==> src/rtl/sgmii_pkg.sv <==
// Shared definitions for the SGMII/GMII receive path: CRC-32 constants,
// frame status bit positions, receive framer FSM states and preamble/SFD
// byte values, plus a byte-wide reflected CRC-32 step function.
package sgmii_pkg;

  // Reflected Ethernet CRC-32 polynomial, seed and good-frame residue.
  // The residue is the register value left after running the whole frame,
  // FCS included, through the un-inverted CRC.
  localparam logic [31:0] CRC_POLY    = 32'hEDB88320;
  localparam logic [31:0] CRC_INIT    = 32'hFFFFFFFF;
  localparam logic [31:0] CRC_RESIDUE = 32'hDEBB20E3;

  // Bit positions inside the 4-bit per-frame status word.
  localparam int STAT_CRC  = 0;
  localparam int STAT_RXER = 1;
  localparam int STAT_RUNT = 2;
  localparam int STAT_OVER = 3;

  // Preamble and start-of-frame delimiter bytes as seen on GMII.
  localparam logic [7:0] PREAMBLE_BYTE = 8'h55;
  localparam logic [7:0] SFD_BYTE      = 8'hD5;

  // Depth of the delay line that hides the trailing FCS from the MAC:
  // one payload byte plus four FCS bytes.
  localparam int DLY_DEPTH = 5;

  // Receive framer states; encoding is visible on the debug state port.
  typedef enum logic [1:0] {
    ST_IDLE     = 2'd0,
    ST_PREAMBLE = 2'd1,
    ST_DATA     = 2'd2,
    ST_DROP     = 2'd3
  } rx_state_e;

  // One byte of reflected CRC-32, data LSB first.
  function automatic logic [31:0] crc32_byte(input logic [31:0] crc,
                                             input logic [7:0]  data);
    logic [31:0] c;
    c = crc;
    for (int i = 0; i < 8; i++) begin
      if (c[0] ^ data[i]) begin
        c = (c >> 1) ^ CRC_POLY;
      end else begin
        c = c >> 1;
      end
    end
    return c;
  endfunction

endpackage

==> src/rtl/crc32_d8.sv <==
// Byte-wide CRC-32 register. Init has priority over enable so that a new
// frame can restart the CRC in the same cycle its SFD is recognised.
module crc32_d8
  import sgmii_pkg::*;
(
  input  logic        i_Clk,
  input  logic        i_Rst,
  input  logic        i_Init,
  input  logic        i_En,
  input  logic [7:0]  i8_Data,
  output logic [31:0] o32_Crc
);

  logic [31:0] crc_q;
  logic [31:0] crc_d;

  // Next CRC: reseed, fold in one byte, or hold.
  always_comb begin
    crc_d = crc_q;
    if (i_Init) begin
      crc_d = CRC_INIT;
    end else if (i_En) begin
      crc_d = crc32_byte(crc_q, i8_Data);
    end
  end

  // CRC register with synchronous reset to the seed value.
  always_ff @(posedge i_Clk) begin
    if (i_Rst) begin
      crc_q <= CRC_INIT;
    end else begin
      crc_q <= crc_d;
    end
  end

  assign o32_Crc = crc_q;

endmodule

==> src/rtl/gmii_rx_framer.sv <==
// GMII receive framer: strips preamble/SFD, delays data by five bytes so the
// FCS never reaches the MAC, and reports CRC, RxER, runt and oversize status
// with the last payload byte. Optional good/bad frame counters are built when
// GMII_RX_STATS_EN is defined.
//
// Handshake: there is no back-pressure. o_Valid is a single-clock pulse that
// qualifies o8_Data; o_Sof/o_Eof only ever assert together with o_Valid, and
// o4_Status is meaningful only while o_Eof is high (zero otherwise).
module gmii_rx_framer
  import sgmii_pkg::*;
#(
  parameter int MIN_LEN = 64,
  parameter int MAX_LEN = 1518
) (
  input  logic        i_Clk,
  input  logic        i_Rst,
  input  logic        i_Cke,
  input  logic [7:0]  i8_RxD,
  input  logic        i_RxDV,
  input  logic        i_RxER,
  output logic [7:0]  o8_Data,
  output logic        o_Valid,
  output logic        o_Sof,
  output logic        o_Eof,
  output logic [3:0]  o4_Status,
`ifdef GMII_RX_STATS_EN
  output logic [31:0] o32_GoodFrames,
  output logic [31:0] o32_BadFrames,
`endif
  output logic [1:0]  o2_DbgState
);

  localparam logic [10:0] CNT_SAT = 11'(MAX_LEN + 1);
  localparam logic [10:0] CNT_MIN = 11'(MIN_LEN);
  localparam logic [10:0] CNT_MAX = 11'(MAX_LEN);
  localparam logic [2:0]  HELD_FULL = 3'(DLY_DEPTH);

  rx_state_e                   state_q, state_d;
  logic [DLY_DEPTH-1:0][7:0]   line_q, line_d;
  logic [2:0]                  held_q, held_d;
  logic [10:0]                 cnt_q, cnt_d;
  logic                        rxer_q, rxer_d;
  logic                        first_q, first_d;

  logic [7:0]                  data_q, data_d;
  logic                        valid_q, valid_d;
  logic                        sof_q, sof_d;
  logic                        eof_q, eof_d;
  logic [3:0]                  status_q, status_d;

`ifdef GMII_RX_STATS_EN
  logic [31:0]                 good_q, good_d;
  logic [31:0]                 bad_q, bad_d;
`endif

  logic                        sfd_hit;
  logic                        crc_init;
  logic                        crc_en;
  logic [31:0]                 crc_val;
  logic [3:0]                  frame_status;

  crc32_d8 u_crc (
    .i_Clk   (i_Clk),
    .i_Rst   (i_Rst),
    .i_Init  (crc_init),
    .i_En    (crc_en),
    .i8_Data (i8_RxD),
    .o32_Crc (crc_val)
  );

  // Status of the frame that is ending, from the state left by its last byte.
  always_comb begin
    frame_status            = '0;
    frame_status[STAT_CRC]  = (crc_val != CRC_RESIDUE);
    frame_status[STAT_RXER] = rxer_q;
    frame_status[STAT_RUNT] = (cnt_q < CNT_MIN);
    frame_status[STAT_OVER] = (cnt_q > CNT_MAX);
  end

  // Next-state, delay line, counters and output pulses; only strobe cycles
  // move anything, all output pulses default low every clock.
  always_comb begin
    state_d  = state_q;
    line_d   = line_q;
    held_d   = held_q;
    cnt_d    = cnt_q;
    rxer_d   = rxer_q;
    first_d  = first_q;
    data_d   = '0;
    valid_d  = 1'b0;
    sof_d    = 1'b0;
    eof_d    = 1'b0;
    status_d = '0;
    sfd_hit  = 1'b0;
    crc_init = 1'b0;
    crc_en   = 1'b0;
`ifdef GMII_RX_STATS_EN
    good_d   = good_q;
    bad_d    = bad_q;
`endif

    if (i_Cke) begin
      unique case (state_q)
        ST_IDLE: begin
          // RxER without DV (false carrier etc.) is deliberately ignored.
          if (i_RxDV) begin
            if (i8_RxD == PREAMBLE_BYTE) begin
              state_d = ST_PREAMBLE;
            end else if (i8_RxD == SFD_BYTE) begin
              sfd_hit = 1'b1;
            end else begin
              state_d = ST_DROP;
            end
          end
        end

        ST_PREAMBLE: begin
          if (!i_RxDV) begin
            state_d = ST_IDLE;
          end else if (i8_RxD == SFD_BYTE) begin
            sfd_hit = 1'b1;
          end else if (i8_RxD != PREAMBLE_BYTE) begin
            state_d = ST_DROP;
          end
        end

        ST_DATA: begin
          if (i_RxDV) begin
            crc_en = 1'b1;
            line_d = {i8_RxD, line_q[DLY_DEPTH-1:1]};
            if (held_q != HELD_FULL) begin
              held_d = held_q + 3'd1;
            end
            if (cnt_q < CNT_SAT) begin
              cnt_d = cnt_q + 11'd1;
            end
            if (i_RxER) begin
              rxer_d = 1'b1;
            end
            // Line full: the oldest byte cannot be FCS any more, release it.
            if (held_q == HELD_FULL) begin
              valid_d = 1'b1;
              data_d  = line_q[0];
              sof_d   = first_q;
              first_d = 1'b0;
            end
          end else begin
            state_d = ST_IDLE;
            held_d  = '0;
            first_d = 1'b0;
            if (held_q == HELD_FULL) begin
              // line_q[0] is the last payload byte, [4:1] are the FCS.
              valid_d  = 1'b1;
              eof_d    = 1'b1;
              sof_d    = first_q;
              data_d   = line_q[0];
              status_d = frame_status;
`ifdef GMII_RX_STATS_EN
              if (frame_status == 4'b0000) begin
                good_d = good_q + 32'd1;
              end else begin
                bad_d = bad_q + 32'd1;
              end
`endif
            end else begin
              // Fewer than five bytes after SFD: nothing to deliver.
`ifdef GMII_RX_STATS_EN
              bad_d = bad_q + 32'd1;
`endif
            end
          end
        end

        ST_DROP: begin
          if (!i_RxDV) begin
            state_d = ST_IDLE;
          end
        end

        default: begin
          state_d = ST_IDLE;
        end
      endcase

      // SFD starts a fresh frame context whichever state found it.
      if (sfd_hit) begin
        state_d  = ST_DATA;
        crc_init = 1'b1;
        held_d   = '0;
        cnt_d    = '0;
        rxer_d   = 1'b0;
        first_d  = 1'b1;
      end
    end
  end

  // State, delay line, frame context and registered outputs.
  always_ff @(posedge i_Clk) begin
    if (i_Rst) begin
      state_q  <= ST_IDLE;
      line_q   <= '0;
      held_q   <= '0;
      cnt_q    <= '0;
      rxer_q   <= 1'b0;
      first_q  <= 1'b0;
      data_q   <= '0;
      valid_q  <= 1'b0;
      sof_q    <= 1'b0;
      eof_q    <= 1'b0;
      status_q <= '0;
    end else begin
      state_q  <= state_d;
      line_q   <= line_d;
      held_q   <= held_d;
      cnt_q    <= cnt_d;
      rxer_q   <= rxer_d;
      first_q  <= first_d;
      data_q   <= data_d;
      valid_q  <= valid_d;
      sof_q    <= sof_d;
      eof_q    <= eof_d;
      status_q <= status_d;
    end
  end

`ifdef GMII_RX_STATS_EN
  // Frame counters; they wrap naturally at 2^32.
  always_ff @(posedge i_Clk) begin
    if (i_Rst) begin
      good_q <= '0;
      bad_q  <= '0;
    end else begin
      good_q <= good_d;
      bad_q  <= bad_d;
    end
  end

  assign o32_GoodFrames = good_q;
  assign o32_BadFrames  = bad_q;
`endif

  assign o8_Data     = data_q;
  assign o_Valid     = valid_q;
  assign o_Sof       = sof_q;
  assign o_Eof       = eof_q;
  assign o4_Status   = status_q;
  assign o2_DbgState = state_q;

endmodule

==> config.mk <==
export PLATFORM = asap7
export DESIGN_NAME = gmii_rx_framer
export DESIGN_NICKNAME = d
export VERILOG_FILES = /design/src/rtl/sgmii_pkg.sv /design/src/rtl/crc32_d8.sv /design/src/rtl/gmii_rx_framer.sv
export SDC_FILE = /design/constraint.sdc
export NUM_CORES = 1
export LEC_CHECK = 0
export BUFFER_PORTS_ARGS = -buffer_cell BUFx3_ASAP7_75t_R
export CAP_MARGIN = 20
export CORE_AREA = 1 1 12.7 17.5
export CORNER = BC
export DETAILED_ROUTE_END_ITERATION = 10
export DIE_AREA = 0 0 13.7 18.5
export GPL_ROUTABILITY_DRIVEN = 1
export HOLD_SLACK_MARGIN = 5.0
export PLACE_DENSITY = 0.68
export SLEW_MARGIN = 10
export SYNTH_ARGS = -nofsm -noshare
export SYNTH_HDL_FRONTEND = slang
export SYNTH_SLANG_ARGS = --single-unit
==> constraint.sdc <==
# times in ps, capacitances in fF
create_clock -name i_Clk -period 740 [get_ports i_Clk]
set_input_delay 222 -clock i_Clk [delete_from_list [all_inputs] [get_ports i_Clk]]
set_output_delay 222 -clock i_Clk [all_outputs]
set_load 0.5 [all_outputs]
==> impl_results.md <==
* Status: finished clean
* Share of layout cells above drive strength 1 at 0.365
* Max cap viols at 0
* HP Class: flip-flop to flip-flop
* Iter 0 DRT Violations at between 60 and 70
* # IOs at 30
* Final setup fails at 0
* Global-route wire length before repair at 1.98 mm
* Sequential fraction of design power at 0.499
* Die area at 253 um^2
* Most numerous cell in the Yosys netlist: DFFHQNx1
* Total GRT Usage at 0.0596
* Syn Std Cell Area at between 70 and 80 um^2
* CP endpoint kind: flip-flop
* CTS tree: built
* CP max FO at 33
* CTS Sinks at 105
* Power Dens Cells at around 5600 mW/mm^2
* Post-synthesis sequential area ratio at 0.411
* Htree depth at 3
* IO buf count at 29
* Synthesized Nets at 560
* Antenna-violating nets left at 0
* Pre-CTS WS at approximately 260 ps
* Die span in x at between 10 and 15 um
* Arrival time worst endpoint at 467 ps
* Core area at 189 um^2
* CP required at 782 ps
* Pre-antenna DRT Iters at 4
* Syn Area/Cell at 0.136 um^2
* Final Wtd Congestion at 0.529
* Final TNS setup at 0 ps
* Post-synth top area cell: DFFHQNx1
* Hold wc startpoint: line_q[2]
* Sw Ratio at 0.293
* R2r worst-path depth at 6
* Fmax at 2350 MHz
* RSZ-0062 raised after global routing: no
* Worst setup path class: input port to flip-flop
* Gate power share at 0.223
* Post-DP HPWL at 879 um
* Synth cell count leaders: DFFHQNx1 (105), INVx1 (68), NAND2x1 (67)
* Routed WL at 1.23 mm
* Fin crit period at between 400 and 500 ps
* Maximum number of pins on one net before global-route repair at 70
* Clock share of power at 0.278
* Top FF cell, synth: DFFHQNx1
* Actual slew at the worst max-slew pin at 193 ps
* Post-CTS sizing at 0
* Later-pin clock latency in the skew report at 53 ps
* Number of global-route vias before repair at 4118
* Global route total overflow at 0
* WL/cell at 1.79 um
* Starting Density at 0.394
* Yosys cell types at 31
* Yosys top cell area share at 0.411
* Nets at between 500 and 600
* Syn Inst Count at 547
* Cell internal pwr at approximately 0.32 mW
* Worst vdd rail ir drop at 1330 uV
* Hold depth at 1
* Ys Warns at 1
* Post-synth ARST share at 0
* Die Y at between 15 and 20 um
* Hold Violations, Final at 0
* CTS Root Cell: BUFx4
* Worst r2r src: o2_DbgState[1]
* Rows at 60
* Total CTS buffers at 9
* Vias at 4396
* Leakage power at ~54 nW
* DRC viols at 0
* Hold buffer count at CTS at 0
* Worst setup SP type: input port
* Setup repair bufs after CTS at 0
* Register bit total from synthesis at 105
* Layout Utilization at 0.428
* Part of the cycle the worst path needs at 0.575
* Synth top area cells: DFFHQNx1 (41%), XNOR2x2 (11%), OA211x2 (8.9%)
* Reg clk slew, reported paths at 24 ps
* Final antenna diode count at 0
* Vias per cell at 6.42
* Setup ws final at around 310 ps
* P_sw at 0.132 mW
* Clk_skew at roughly 4.4 ps
* Clock buffer depth at 2
* Critical Path Start: i_RxDV
* Rel. slew slack at 0.397
* Area delta synth->final at 8.43%
* Max-slew violations at 0
## through the flow
step | instance area [um^2] | cells | total power [mW] | hold slack [ps]
2_1_floorplan | 74.5 | 547 | 0.326 | 35.9
3_3_place_gp | 78.5 | 669 | 0.334 | 36.7
3_5_place_dp | 78.5 | 669 | 0.335 | 37.3
4_1_cts | 80.8 | 685 | 0.453 | 37.4
5_1_grt | 80.8 | 685 | 0.464 | 38.5
6_report | 80.8 | 685 | 0.453 | 36.9
## state kept, by name, summed over array words and instances (netlist names)
register	count
line_q	40
o4_Status	4
o_Eof	1
first_q	1
rxer_q	1
o_Sof	1
o_Valid	1
cnt_q	11
o8_Data	8
held_q	3
o2_DbgState	2
u_crc.o32_Crc	32
## power by group through the flow
stage               Combinational, mW  Sequential [mW]  Clock (mW)
floorplan                      0.0921            0.234           0
global placement               0.0996            0.235           0
detailed placement              0.100            0.235           0
CTS                             0.101            0.226       0.127
global route                    0.104            0.226       0.133
finish                          0.101            0.226       0.126
## area by class of cell
class / count / area [um^2]
multi-input combinational: 338 / 38.2
clock inverter: 7 / 1.44
tap: 120 / 3.50
clock buffer: 9 / 0.919
timing repair buffer: 30 / 2.62
inverter: 76 / 3.48
fill: 908 / 108
sequential: 105 / 30.6
## worst max-delay path, cell delays in order
cell and delay, ps:
BUFx3 24, INVx5 18, OR3x1 24, OR4x1 53, AND2x2 57, OA211x2 48, INVx1 7
## layer usage
layer	vias to the layer above	global-route usage	routed length [um]
M7	-	0	0
M6	0	0	0
M2	2441	0.128	476
M4	23	0.00927	52
M5	0	0.0171	25
M3	148	0.133	674
M1	1784	-	-
## cells by family after synthesis
| logic type | count (synthesis) | synth area share |
|---|---|---|
| and+or+nand+nor | 159 | 0.192 |
| buffers and inverters | 104 | 0.0763 |
| AOI/OAI and AO/OA | 104 | 0.157 |
| DFF | 105 | 0.411 |
| xor gates and xnor gates | 75 | 0.164 |
## layout by cell type, fill, tap and decap left out, drive strengths merged, types with 4 or more instances in the layout
cell type	netlist	layout
OR4	10	10
DFFHQN	105	105
NAND2	67	67
AND3	9	9
INV	76	80
AO21	29	29
OR3	22	22
OA211	57	57
XNOR2	63	63
OR2	4	4
NOR2	22	22
OA21	4	4
BUF	28	39
XOR2	12	12
OAI21	5	5
AND2	18	18
## worst paths after layout
| kind | slack (ps) | end |
|---|---|---|
| max | 314 | u_crc.o32_Crc[11] |
| min | 37 | o8_Data[2] |
| max reg2reg | 439 | line_q[23] |
| min reg2reg | 37 | o8_Data[2] |
Power figures use the tool's default switching activity.
